### config.mk
export PLATFORM = asap7
export DESIGN_NAME = seg_scan_ctrl
export DESIGN_NICKNAME = d
export VERILOG_FILES = /design/src/rtl/seg_scan_ctrl.sv
export SDC_FILE = /design/constraint.sdc
export NUM_CORES = 1
export LEC_CHECK = 0
export BUFFER_PORTS_ARGS = -buffer_cell BUFx2_ASAP7_75t_R
export CORE_MARGIN = 1
export CORE_UTILIZATION = 34
export CORNER = WC
export DETAILED_ROUTE_END_ITERATION = 10
export GPL_ROUTABILITY_DRIVEN = 1
export PLACE_DENSITY = 0.61
export SETUP_SLACK_MARGIN = 2.0
export SLEW_MARGIN = 5
export SYNTH_ARGS = -nofsm -noshare
export SYNTH_HDL_FRONTEND = slang
export SYNTH_SLANG_ARGS = --single-unit
### constraint.sdc
# times in ps, capacitances in fF
create_clock -name clk -period 600 [get_ports clk]
set_clock_uncertainty 15 [all_clocks]
set_input_delay 30 -clock clk [delete_from_list [all_inputs] [get_ports clk]]
set_output_delay 30 -clock clk [all_outputs]
set_load 2 [all_outputs]
### src/rtl/seg_scan_ctrl.sv
// seg_scan_ctrl: 4-digit 7-seg time-multiplexed scan controller.
// Ports: clk, rst (async, active-high), en; load_valid/load_ready/load_bcd/load_dp
// load handshake; blink_mask; showDigit (1..4), showNum {dp,0,bcd}; frame_done.
// Option: define SEG_SCAN_BLINK_EN to enable per-digit blinking.
module seg_scan_ctrl #(
  parameter int SCAN_DIV  = 16384,
  parameter int DEAD_CYC  = 64,
  parameter int BLINK_DIV = 64
) (
  input  logic        clk,
  input  logic        rst,
  input  logic        en,
  input  logic        load_valid,
  output logic        load_ready,
  input  logic [15:0] load_bcd,
  input  logic [3:0]  load_dp,
  input  logic [3:0]  blink_mask,
  output logic [3:0]  showDigit,
  output logic [5:0]  showNum,
  output logic        frame_done
);

  localparam int CW = (SCAN_DIV > 1) ? $clog2(SCAN_DIV) : 1;
  localparam logic [CW-1:0] CNT_MAX = CW'(SCAN_DIV - 1);
  localparam logic [CW-1:0] DEAD    = CW'(DEAD_CYC);

  typedef enum logic {S_DEAD, S_SHOW} state_t;

  state_t        state_q, state_d;
  logic [CW-1:0] cnt_q, cnt_d;
  logic [1:0]    dig_q, dig_d;
  logic          slot_end;
  logic          fwrap;
  logic          xfer;
  logic          blank;
  logic [5:0]    num_d;

  logic [15:0] bcd_q, sh_bcd;
  logic [3:0]  dp_q, sh_dp;
  logic        sh_full;

  assign slot_end = en && (cnt_q == CNT_MAX);
  assign fwrap    = slot_end && (dig_q == 2'd3);
  assign xfer     = load_valid && load_ready;

  always_comb begin
    state_d = state_q;
    cnt_d   = cnt_q;
    dig_d   = dig_q;
    if (en) begin
      if (slot_end) begin
        cnt_d = '0;
        dig_d = dig_q + 2'd1;
      end else begin
        cnt_d = cnt_q + CW'(1);
      end
    end
    unique case (state_q)
      S_DEAD: if (en && (cnt_d >= DEAD)) state_d = S_SHOW;
      S_SHOW: if (slot_end && (DEAD != '0)) state_d = S_DEAD;
      default: state_d = S_DEAD;
    endcase
  end

  always_ff @(posedge clk or posedge rst) begin
    if (rst) begin
      state_q <= S_DEAD;
      cnt_q   <= '0;
      dig_q   <= 2'd0;
    end else begin
      state_q <= state_d;
      cnt_q   <= cnt_d;
      dig_q   <= dig_d;
    end
  end

  // Shadow holds one offered value until the frame boundary so a
  // frame never mixes old and new digits.
  always_ff @(posedge clk or posedge rst) begin
    if (rst) begin
      bcd_q      <= '0;
      dp_q       <= '0;
      sh_bcd     <= '0;
      sh_dp      <= '0;
      sh_full    <= 1'b0;
      load_ready <= 1'b1;
    end else begin
      if (fwrap && sh_full) begin
        bcd_q   <= sh_bcd;
        dp_q    <= sh_dp;
        sh_full <= 1'b0;
      end
      if (xfer) begin
        sh_bcd  <= load_bcd;
        sh_dp   <= load_dp;
        sh_full <= 1'b1;
      end
      // Ready returns one cycle after the shadow drains.
      load_ready <= !xfer && !sh_full;
    end
  end

`ifdef SEG_SCAN_BLINK_EN
  localparam int FW = (BLINK_DIV > 1) ? $clog2(BLINK_DIV) : 1;
  localparam logic [FW-1:0] FRM_MAX = FW'(BLINK_DIV - 1);

  logic [FW-1:0] fcnt_q;
  logic          phase_on;

  always_ff @(posedge clk or posedge rst) begin
    if (rst) begin
      fcnt_q   <= '0;
      phase_on <= 1'b1;
    end else if (fwrap) begin
      if (fcnt_q == FRM_MAX) begin
        fcnt_q   <= '0;
        phase_on <= !phase_on;
      end else begin
        fcnt_q <= fcnt_q + FW'(1);
      end
    end
  end

  assign blank = !phase_on && blink_mask[dig_q];
`else
  logic unused_blink;
  assign unused_blink = ^{blink_mask, (BLINK_DIV != 0)};
  assign blank = 1'b0;
`endif

  always_comb begin
    num_d = 6'd0;
    if (en && (state_q == S_SHOW) && !blank)
      num_d = {dp_q[dig_q], 1'b0, bcd_q[{dig_q, 2'b00} +: 4]};
  end

  always_ff @(posedge clk or posedge rst) begin
    if (rst) begin
      showDigit  <= 4'd1;
      showNum    <= 6'd0;
      frame_done <= 1'b0;
    end else begin
      showDigit  <= {2'b00, dig_q} + 4'd1;
      showNum    <= num_d;
      frame_done <= fwrap;
    end
  end

endmodule

# --- Word level (Yosys, flattened, before mapping) ---
# Cells that the tools add are included.
# W data, S select, Z words.
totals:
  elab_cells: 42
  register_bits: 69
  out_inout_bits: 12
  inputBits: 28
op_classes:
  shift: 1
  muxes: 10
  reduce_logical: 11
  add_sub_neg: 3
  n_lt_le_gt_ge: 2
  bitwise: 1
  eq_ne: 2
op_table:
  columns: ["op", "n"]
  rows:
  - ["$mux W14", 2]
  - ["$shiftx A16 B5 Y4", 1]
  - ["$add A14 B1 Y14 const B", 1]
  - ["$eq A14 B14 Y1 const B", 1]
  - ["$ge A14 B7 Y1 const B", 1]
  - ["$logic_and A1 B1 Y1", 7]
  - ["$mux W6", 1]
  - ["$mux W1", 5]
  - ["$add A2 B1 Y3 const B", 1]
  - ["$lt A2 B3 Y1 const B", 1]
  - ["$add A2 B1 Y2 const B", 1]
  - ["$bmux W1 S2", 1]
  - ["$eq A2 B2 Y1 const B", 1]
  - ["$logic_not A1 Y1", 2]
  - ["$pmux W1 S2", 1]
  - ["$reduce_and A2 Y1", 1]
  - ["$reduce_bool A2 Y1", 1]
  - ["$not A1 Y1", 1]

# --- Logic depth before layout (Yosys ltp) ---
# Gate-level depths: netlist of run 1.
logic_depth:
  word_depth: 8
  ltp_mapped: 6
  mapped_depth_nobuf: 4

# --- Worst setup path before layout of run 1 ---
# No wires, ideal clock.
synth_path:
  path_kind: "register -> register"
  from: "register cnt_q[3]"
  to: "register bcd_q[0]"
  path_slack_ps: 174.5
  setup_time_ps: 37.3
  path_stages_with_launch: 6
  required_time_ps: 547.7
  arrival_time_ps: 373.1
  n_path_buf: 1
  period_less_slack_ps: 425.5
  cell_sequence: "DFFASRHQNx1 -> OR3x1 -> OR4x2 -> OR4x1 -> BUFx6f -> AOI21x1"
synth_between:
  elab_chain_cells: 4
synth_lines:
  columns: ["element", "line_no", "text"]
  rows:
  - ["start: declaration", "30", "logic [CW-1:0] cnt_q, cnt_d;"]
  - ["start signal: assignment", "72", "cnt_q <= cnt_d;"]
  - ["$eq A14 B14 Y1", "42", "assign slot_end = en && (cnt_q == CNT_MAX);"]
  - ["$logic_and A1 B1 Y1", "42", null]
  - ["$logic_and A1 B1 Y1", "43", "assign fwrap = slot_end && (dig_q == 2'd3);"]
  - ["$logic_and A1 B1 Y1", "88", "if (fwrap && sh_full) begin"]
  - ["end signal: assignment", "81", "bcd_q <= '0;"]
  - ["end signal: assignment", "89", "bcd_q <= sh_bcd;"]
  - ["end: declaration", "38", "logic [15:0] bcd_q, sh_bcd;"]
# Every way passes these cells.
# A chain may end at the register's enable or synchronous reset.

# --- Worst setup path after layout of run 1 ---
layout_path:
  from: "register cnt_q[7]"
  to: "register bcd_q[14]"
# Same word-level chain as after synthesis.

==> run_results.csv, run 1 <==
group,metric,value,unit
hold_path,hp-class,"in -> async",
clock_network,cts-root-buf,"BUFx4",
route,drt-initial-drc-count,98,
setup_path,cp_max_fo,10,
yosys,synth_comb_area_leader,"simple AND/OR/NAND/NOR gates",
setup_path,slowest_delay,122,ps
setup_path,cp_top_family,"simple AND/OR/NAND/NOR gates",
sta,timing.final.ws_setup,129,ps
clock_network,cts.sinks,68,
route,drc,0,
setup_path,r2r_end,"bcd_q[14]",
sta,maxSlewViolCount,0,
clock_network,cts_resized,0,
yosys,syn_area,45.8,sq um
die,start_util,34.9,%
run_status,violations,"negative hold slack",
yosys,synthAdderAreaFrac,0,%
yosys,synth_common_cells,"DFFASRHQNx1, NAND2x1, OA21x2",
yosys,synth_compound_area_share,15.1,%
yosys,yosys-top-cells-area,"DFFASRHQNx1, OA21x2, NAND2x1, AOI21x1, AND4x1",
yosys,async_flop_share,100,%
grt,grt_pass1_vias,2904,
sta,final_hold_viol_count,1,
yosys,synth.most_common_cell,"DFFASRHQNx1",
die,die_w,13.6,um
sta,setup-violations-final,0,
flow_run,maxCapViolCount,0,
cells_and_area,finalNetCount,451,
sta,fmax,2.12,GHz
setup_path,worstSetupEndpointType,"flop",
route,first_pass_iters,3,
power_and_ir_drop,vdd.ir_drop.worst,0.00116,V
route,wl_per_cell,1.48,um
die,dieHeight,13.6,um
clock_network,cts_tree,"built",
sta,finalCritPeriodShare,78.5,%
yosys,syn-mean-instance-area,0.166,sq um
power_and_ir_drop,power.leakage,561,nW
power_and_ir_drop,p_per_area,4120,mW/mm^2
placement,gp_congestion,0.532,
cells_and_area,drive_above_1_share,37.6,%
yosys,synth_ff_type,"DFFASRHQNx1",
die,core-area,131,sq um
grt,grt_overflow,0,
clock_network,cts-buffers-inserted,9,
clock_network,htreeDepth,3,
route,drtAntennaViolNets,0,
sta,relSlewSlack,29.2,%
yosys,synthCells,276,
die,std_cell_rows,42,
setup_path,cpMostUsedCell,"OR4x1",
route,drt-vias-per-instance,5.77,
die,io_pins,40,
setup_path,startpoint_type,"flop",
setup_path,r2r_slack,129,ps
clock_network,clock_latency,92,ps
yosys,synthXorXnorAreaFrac,4.56,%
die,dieArea,185,sq um
sta,whs,-0.0506,ps
sta,fin_crit,471,ps
run_status,status,"finished with violations",
yosys,ys_types,27,
setup_path,required,645,ps
yosys,ys_seq_area_share,56.3,%
setup_path,cp_num_buf_inv,1,
placement,pre_cts_ws,137,ps
placement,dp_hpwl,518,um
setup_path,cp_slowest_cell,"DFFASRHQNx1",
yosys,synth_seq_cells,68,
grt,grt_max_degree,50,
cells_and_area,diodes,0,
yosys,yosysTopAreaCell,"DFFASRHQNx1",
yosys,yosysWarningCount,1,
route,wirelength,758,um
sta,fin_setup_tns,0,ps
clock_network,clkTransAtPathRegs,32,ps
setup_path,reg2reg_from,"cnt_q[7]",
cells_and_area,syn2layout_area_growth,26.2,%
sta,worst_slew_pin_slew,226,ps
setup_path,r2r_cells,5,
yosys,synthSimpleGateAreaFrac,17.7,%
grt,grt_pass1_wl,1300,um
route,vias,2955,
setup_path,critical_path.cell_chain,"OR4x1 -> OR3x1 -> OR4x1 -> BUFx2 -> AOI21x1",
grt,grt.total_usage,5.51,%
yosys,synth_top_area_share,56.3,%
sta,rsz0062_at_grt,"no",
setup_path,worstSetupPathType,"reg -> reg",
clock_network,cts.path.max_buffers,2,
setup_path,critPathArrivalTime,516,ps
placement,io_buffers,33,
sequential cells by signal, summed over array words and instances, names as in the netlist:
register / count
bcd_q: 16
cnt_q: 14
dig_q: 2
dp_q: 4
frame_done: 1
load_ready: 1
sh_bcd: 16
sh_dp: 4
sh_full: 1
showDigit: 3
showNum: 5
state_q: 1
cell usage in the layout (no fill, tap or decap), types with 2 or more instances in the layout:
cell type	n
AOI21x1	21
TIELOx1	2
TIEHIx1	68
XOR2x2	9
AND2x2	3
AND3x1	5
NAND2x1	31
OA211x2	10
NOR2x1	8
BUFx3	2
OR2x2	2
BUFx2	85
DFFASRHQNx1	68
OAI21x1	2
OR4x1	6
INVx3	2
INVx5	2
BUFx4	9
OA21x2	27
INVx1	25
BUFx8	2
AND4x1	22
XNOR2x2	4
OR3x1	6
metrics by stage:
stage / instances / utilization, % / cell area (sq um) / total power, mW
after global placement: 449 / 40.0 / 52.5 / 0.159
after CTS: 508 / 43.8 / 57.4 / 0.239
after floorplan: 344 / - / 48.7 / 0.154
after global routing: 512 / 44.0 / 57.7 / 0.246
final: 512 / 44.0 / 57.7 / 0.238
after detailed placement: 449 / 40.0 / 52.5 / 0.160
cell families (layout without fill, tap and decap cells):
logic type                after synthesis  count (layout)
buffers and inverters                  45             129
DFF                                    68              68
xor gates and xnor gates               13              13
and+or+nand+nor                        86              86
AOI/OAI and AO/OA                      62              62
other                                   2              70
area by class of cell:
type	instances	area [sq um]
clock inverter	4	0.365
multi-input combinational	161	17.1
fill	663	73.3
tap	84	2.45
clock buffer	12	1.47
timing repair buffer	87	6.37
inverter	26	1.17
sequential	68	25.8
tie	70	3.06
routing by layer:
metal	wire, um	global-route usage [%]	share of wire [%]
M4	44	1.67	5.8
M2	305	12.1	40
M3	375	10.7	49
M5	32	2.69	4.2
M7	0	0	0
M6	0	0	0
worst register-to-register path: stages, from the launching register on:
cell,delay (ps)
DFFASRHQNx1,122
OR4x1,80
OR3x1,62
OR4x1,69
BUFx2,62
AOI21x1,30
how the worst max path moves through the flow:
| stage | start | to | depth (start not counted) |
|---|---|---|---|
| 2_1_floorplan | rst | load_ready | 1 |
| 3_3_place_gp | cnt_q[7] | bcd_q[12] | 5 |
| 3_5_place_dp | cnt_q[7] | bcd_q[6] | 5 |
| 4_1_cts | cnt_q[7] | bcd_q[14] | 5 |
| 5_1_grt | cnt_q[7] | bcd_q[14] | 5 |
| 6_report | cnt_q[7] | bcd_q[14] | 5 |
power breakdown:
group / switching, mW / leakage, nW / total (mW) / internal (mW)
sequential: 0.0135 / 195 / 0.120 / 0.106
combinational: 0.0178 / 334 / 0.0415 / 0.0234
clock: 0.0385 / 31.7 / 0.0767 / 0.0382
total: 0.0698 / 561 / 0.238 / 0.168
repair_timing:
item | 4_1_cts | 5_1_grt
hold buffers | 43 | 4
hold endpoints to repair | 69 | 4
setup buffers | 0 | 0
No activity file was read; power rests on OpenSTA's default activity.
==> run 2: changes to the inputs <==
--- a/config.mk
+++ b/config.mk
@@ -11,7 +11,7 @@
 export CORNER = WC
 export DETAILED_ROUTE_END_ITERATION = 10
 export GPL_ROUTABILITY_DRIVEN = 1
-export PLACE_DENSITY = 0.61
+export PLACE_DENSITY = 0.63
 export SETUP_SLACK_MARGIN = 2.0
 export SLEW_MARGIN = 5
 export SYNTH_ARGS = -nofsm -noshare
==> constraint.sdc (replaced) <==
# times in ps, capacitances in fF
create_clock -name clk -period 390 [get_ports clk]
set_clock_uncertainty 15 [all_clocks]
set_input_delay 19.5 -clock clk [delete_from_list [all_inputs] [get_ports clk]]
set_output_delay 19.5 -clock clk [all_outputs]
set_load 2 [all_outputs]
==> run 2 against run 1 <==
  * The run ends with negative setup slack unresolved
  * Register-to-register slack got worse by 150 ps
  * Utilization rose by 2.9 points
  * Setup slack got worse by 150 ps
  * Via count rose by 4.7%
  * Clock-buffer cell count did not move
  * Routed wire length rose by 4.4%
  * First-iteration DRC count fell by 4.1%
  * Critical endpoint is now bcd_q[10]
  * Global-route usage rose by 0.34 points
  * Final area rose by 6.7%
==> run_results.csv, run 2 (synthesis gave the netlist of run 1 again) <==
group,metric,value,unit
cells_and_area,finalNonFillerCells,557,
sta,fmax,2.44,GHz
cells_and_area,final_cell_mix,"BUFx2, DFFASRHQNx1, TIEHIx1",
run_status,violations,"negative setup slack",
grt,grt_max_degree,43,
sta,maxSlewViolCount,0,
setup_path,reg2reg_from,"cnt_q[4]",
sta,setup-violations-final,23,
cells_and_area,design_area,61.6,sq um
setup_path,cp_max_fo,12,
sta,finalCritPeriodShare,105,%
clock_network,cts-buffers-inserted,9,
sta,relSlewSlack,40.7,%
cells_and_area,syn2layout_area_growth,34.6,%
die,std_cell_rows,42,
cells_and_area,final_common_cell,"BUFx2",
setup_path,cp.depth,5,
setup_path,r2r_cells,5,
grt,grt_pass1_vias,3167,
setup_path,worstSetupPathType,"reg -> reg",
route,highest-signal-layer,"M5",
grt,grt.total_usage,5.85,%
cells_and_area,register_area,25.8,sq um
setup_path,slowest_delay,98,ps
sta,fin_setup_tns,-350,ps
placement,pre_cts_ws,-14.8,ps
cells_and_area,finalNetCount,496,
setup_path,worstSetupEndpointType,"flop",
power_and_ir_drop,vdd.ir_drop.worst,0.00177,V
placement,dp_hpwl,563,um
clock_network,clkTransAtPathRegs,34,ps
cells_and_area,fin_util,47.0,%
route,wl_m3,398,um
sta,worst_slew_pin_slew,190,ps
route,m2_length,311,um
route,wirelength,791,um
run_status,status,"finished with violations",
die,start_util,34.9,%
placement,gp_congestion,0.532,
clock_network,htreeDepth,3,
sta,timing.final.ws_setup,-19.1,ps
hold_path,hp-class,"in -> async",
die,core-area,131,sq um
cells_and_area,drive_above_1_share,44.2,%
setup_path,startpoint_type,"flop",
flow_run,maxCapViolCount,0,
clock_network,clock_latency,90,ps
placement,io_buffers,33,
clock_network,cts-root-buf,"BUFx4",
setup_path,cp_slowest_cell,"DFFASRHQNx1",
grt,grt_overflow,0,
die,dieArea,185,sq um
placement,post-place-cells,473,
route,drt-initial-drc-count,94,
sta,rsz0062_at_grt,"yes",
setup_path,critPathArrivalTime,455,ps
die,io_pins,40,
setup_path,critical_path.cell_chain,"OR3x1 -> OR4x2 -> OR4x1 -> BUFx6f -> AOI21x1",
cells_and_area,multi_input_area,17.2,sq um
clock_network,cts_tree,"built",
route,drt-vias-per-instance,5.56,
die,dieHeight,13.6,um
setup_path,r2r_slack,-19,ps
grt,grt_pass1_wl,1390,um
cells_and_area,top_regs,"bcd_q (16), sh_bcd (16), cnt_q (14)",
clock_network,cts.sinks,68,
route,vias,3095,
power_and_ir_drop,total_power,0.386,mW
setup_path,cp_top_family,"simple AND/OR/NAND/NOR gates",
die,die_w,13.6,um
route,drtAntennaViolNets,0,
route,drc,0,
setup_path,r2r_end,"bcd_q[10]",
setup_path,cp_num_buf_inv,1,
route,wl_per_cell,1.42,um
power_and_ir_drop,p_per_area,6260,mW/mm^2
power_and_ir_drop,power.leakage,650,nW
cells_and_area,diodes,0,
route,first_pass_iters,4,
sta,whs,6.59,ps
placement,placed_area,54.5,sq um
route,dr_wl_m4,54,um
cells_and_area,fillers,671,
sta,final_hold_viol_count,0,
clock_network,cts.path.max_buffers,2,
sta,fin_crit,409,ps
setup_path,required,436,ps
## run 2: cell count changes in the layout (fill, tap and decap cells not counted), moves of 2 or more
cell    delta
BUFx6f     +4
BUFx3      +6
BUFx2     +34
AND3x1     -2
## run 2: worst max-delay path by stage
stage,start,endpoint,slack (ps)
2_1_floorplan,cnt_q[3],bcd_q[0],-35
3_3_place_gp,cnt_q[5],bcd_q[10],-13
3_5_place_dp,cnt_q[8],bcd_q[10],-15
4_1_cts,cnt_q[8],bcd_q[5],-21
5_1_grt,cnt_q[8],bcd_q[8],-30
6_report,cnt_q[4],bcd_q[10],-19
## run 2: layout make-up
cell class,instances,area share (%)
clock buffers,12,2.39
clock inverters,4,0.592
inverters,26,1.89
multi-input cells,161,27.9
flip-flops and latches,68,41.9
well taps,84,3.98
tie cells,70,4.97
repair buffers,132,16.4
## run 2: report_power, final
part	leakage, nW	switching (mW)	internal (mW)
logic	423	0.0428	0.0515
registers	195	0.00992	0.163
clock network	31.7	0.0588	0.0587
total	650	0.111	0.273
## run 2: repair_timing
action,in CTS,in global routing
gates resized for setup,3,7
cloned,0,1
endpoints found under the hold margin,61,0
setup buffers,1,1
endpoints found under the setup margin,24,27
hold buffers,66,0
pin swaps,3,2
## run 2: routing by layer
layer / GRT usage [%] / up-vias
M5: 2.46 / 0
M6: 0 / 0
M3: 11.9 / 113
M2: 12.8 / 1711
M7: 0 / -
M4: 1.60 / 26
M1: - / 1245
## run 2: worst reg2reg max path: cells and delay by family, from the launching register on
| kind | cells | stage delay [ps] |
|---|---|---|
| AO/OA/AOI/OAI | 1 | 24 |
| buffers and inverters | 1 | 45 |
| flip-flops | 1 | 98 |
| AND/OR/NAND/NOR | 3 | 200 |
==> run 3: changes to the inputs <==
--- a/config.mk
+++ b/config.mk
@@ -5,13 +5,13 @@
 export SDC_FILE = /design/constraint.sdc
 export NUM_CORES = 1
 export LEC_CHECK = 0
-export BUFFER_PORTS_ARGS = -buffer_cell BUFx2_ASAP7_75t_R
 export CORE_MARGIN = 1
 export CORE_UTILIZATION = 34
 export CORNER = WC
 export DETAILED_ROUTE_END_ITERATION = 10
+export DONT_BUFFER_PORTS = 1
 export GPL_ROUTABILITY_DRIVEN = 1
-export PLACE_DENSITY = 0.63
+export PLACE_DENSITY = 0.6
 export SETUP_SLACK_MARGIN = 2.0
 export SLEW_MARGIN = 5
 export SYNTH_ARGS = -nofsm -noshare
==> run 3 against run 2 <==
  * The flow still finishes with violations (negative setup slack)
  * Final cell count decreased by 1.8%
  * Die area unchanged
  * Critical path depth did not move
  * Sequential share of layout area grew 0.38 points
  * Register-to-register slack lost 2 ps
  * Fmax down 0.39%
  * Highest routed layer is now M6
==> run_results.csv, run 3 (synthesis gave the netlist of run 1 again) <==
group,metric,value,unit
power_and_ir_drop,pwr-share-seq,43.7,%
setup_path,critPathArrivalTime,455,ps
power_and_ir_drop,clkPwrFrac,32.7,%
die,dieHeight,13.6,um
die,die_w,13.6,um
setup_path,r2r_slack,-21,ps
power_and_ir_drop,power.leakage,639,nW
power_and_ir_drop,p_int,0.289,mW
route,m2_length,345,um
route,dr_wl_m4,47,um
route,drt-initial-drc-count,114,
cells_and_area,top_regs,"bcd_q (16), sh_bcd (16), cnt_q (14)",
clock_network,clkTransAtPathRegs,32,ps
clock_network,cts_setup_buffers,0,
run_status,status,"finished with violations",
die,io_pins,40,
sta,final_hold_viol_count,0,
route,drc,0,
sta,rsz0062_at_grt,"yes",
route,first_pass_iters,4,
clock_network,cts-buffers-inserted,9,
sta,timing.final.ws_setup,-20.7,ps
power_and_ir_drop,total_power,0.398,mW
setup_path,slowest_delay,100,ps
cells_and_area,final_common_cell,"BUFx2",
setup_path,cp_slowest_cell,"DFFASRHQNx1",
cells_and_area,syn2layout_area_growth,33.4,%
grt,grt_max_degree,44,
setup_path,critical_path.cell_chain,"OR4x1 -> OR3x1 -> OR4x1 -> BUFx6f -> AOI21x1",
setup_path,required,435,ps
sta,fin_setup_tns,-383,ps
cells_and_area,multi_input_area,17.1,sq um
cells_and_area,diodes,0,
sta,fmax,2.44,GHz
clock_network,cts_tree,"built",
cells_and_area,fillers,669,
flow_run,maxCapViolCount,0,
sta,setup-violations-final,23,
power_and_ir_drop,p_sw,0.109,mW
power_and_ir_drop,vdd.ir_drop.worst,0.00165,V
grt,grt.total_usage,6.19,%
route,drtAntennaViolNets,0,
sta,finalCritPeriodShare,105,%
die,core-area,131,sq um
clock_network,cts.sinks,68,
clock_network,cts.path.max_buffers,2,
route,wl_per_cell,1.55,um
cells_and_area,finalNetCount,486,
cells_and_area,drive_above_1_share,42.8,%
sta,relSlewSlack,61.6,%
placement,gp_congestion,0.544,
setup_path,startpoint_type,"flop",
setup_path,cpMostUsedCell,"OR4x1",
placement,io_buffers,0,
sta,maxSlewViolCount,0,
power_and_ir_drop,p_per_area,6520,mW/mm^2
grt,grt_pass1_wl,1440,um
route,wl_m3,425,um
placement,pre_cts_ws,-14.4,ps
power_and_ir_drop,p_sw_share,27.3,%
placement,dp_hpwl,546,um
setup_path,worstSetupPathType,"reg -> reg",
setup_path,cp_top_family,"simple AND/OR/NAND/NOR gates",
cells_and_area,register_area,25.8,sq um
route,vias,3094,
grt,grt_pass1_vias,3135,
sta,worst_slew_pin_slew,123,ps
hold_path,hp-class,"in -> async",
cells_and_area,final_cell_mix,"BUFx2, DFFASRHQNx1, TIEHIx1",
clock_network,cts-root-buf,"BUFx4",
clock_network,clock_latency,90,ps
clock_network,htreeDepth,3,
setup_path,r2r_end,"dp_q[0]",
die,std_cell_rows,42,
route,wirelength,848,um
setup_path,r2r_cells,5,
setup_path,cp_num_buf_inv,1,
setup_path,worstSetupEndpointType,"flop",
die,dieArea,185,sq um
route,drt-vias-per-instance,5.66,
setup_path,cp_max_fo,20,
grt,grt_overflow,0,
setup_path,reg2reg_from,"cnt_q[9]",
run_status,violations,"negative setup slack",
die,start_util,34.9,%
sta,fin_crit,411,ps
power_and_ir_drop,combPwrFrac,23.6,%
## run 3: cell count changes in the layout (fill, tap and decap cells not counted), sizes merged
cell and change:
BUF -7, INV -3
## run 3: final cells by class
class	count	area share (%)
sequential	68	42.2
inverter	26	1.94
tap	84	4.01
clock inverter	1	0.143
tie	70	5.02
multi-input combinational	161	28.1
clock buffer	15	3.25
timing repair buffer	122	15.3
## run 3: worst register-to-register path: cells and delay by family, from the launching register on
kind / cells / stage delay [ps]
and+or+nand+nor: 3 / 188
DFF: 1 / 100
buffers and inverters: 1 / 44
AOI/OAI and AO/OA: 1 / 33
## run 3: worst max-delay path by stage
| stage | startpoint | to | slack [ps] | depth (start not counted) |
|---|---|---|---|---|
| after detailed placement | cnt_q[9] | bcd_q[2] | -14 | 5 |
| after global routing | cnt_q[9] | bcd_q[7] | -29 | 5 |
| after floorplan | cnt_q[3] | bcd_q[0] | -35 | 5 |
| after global placement | cnt_q[5] | bcd_q[8] | -9 | 5 |
| after CTS | cnt_q[9] | bcd_q[2] | -18 | 5 |
| final | cnt_q[9] | dp_q[0] | -21 | 5 |
## run 3: power by group through the flow
stage / clock, mW / combinational (mW) / sequential (mW)
6_report: 0.130 / 0.0939 / 0.174
5_1_grt: 0.138 / 0.0988 / 0.175
4_1_cts: 0.132 / 0.0927 / 0.174
3_5_place_dp: 0 / 0.0819 / 0.178
3_3_place_gp: 0 / 0.0801 / 0.177
2_1_floorplan: 0 / 0.0505 / 0.186
## run 3: what timing repair did
action	in CTS	in global routing
endpoints found under the setup margin	25	26
pin swaps	2	0
gates cloned	0	0
hold buffers	89	1
endpoints found under the hold margin	73	1
## run 3: through the flow
stage / hold WS (ps) / area [sq um] / util, % / cells
floorplan: 19.3 / 48.7 / - / 344
global placement: 19.4 / 52.2 / 39.9 / 441
detailed placement: 19.6 / 52.2 / 39.9 / 441
CTS: 0.279 / 60.9 / 46.5 / 546
global route: 0.693 / 61.0 / 46.6 / 547
finish: 5.24 / 61.0 / 46.6 / 547
## run 3: layer usage
metal	GRT usage (%)	vias to the layer above	part of all wire, %
M7	0	-	0
M6	0	0	0.24
M5	2.50	2	3.2
M4	1.85	32	5.5
M3	12.5	96	50
M2	13.5	1739	41
M1	-	1225	-
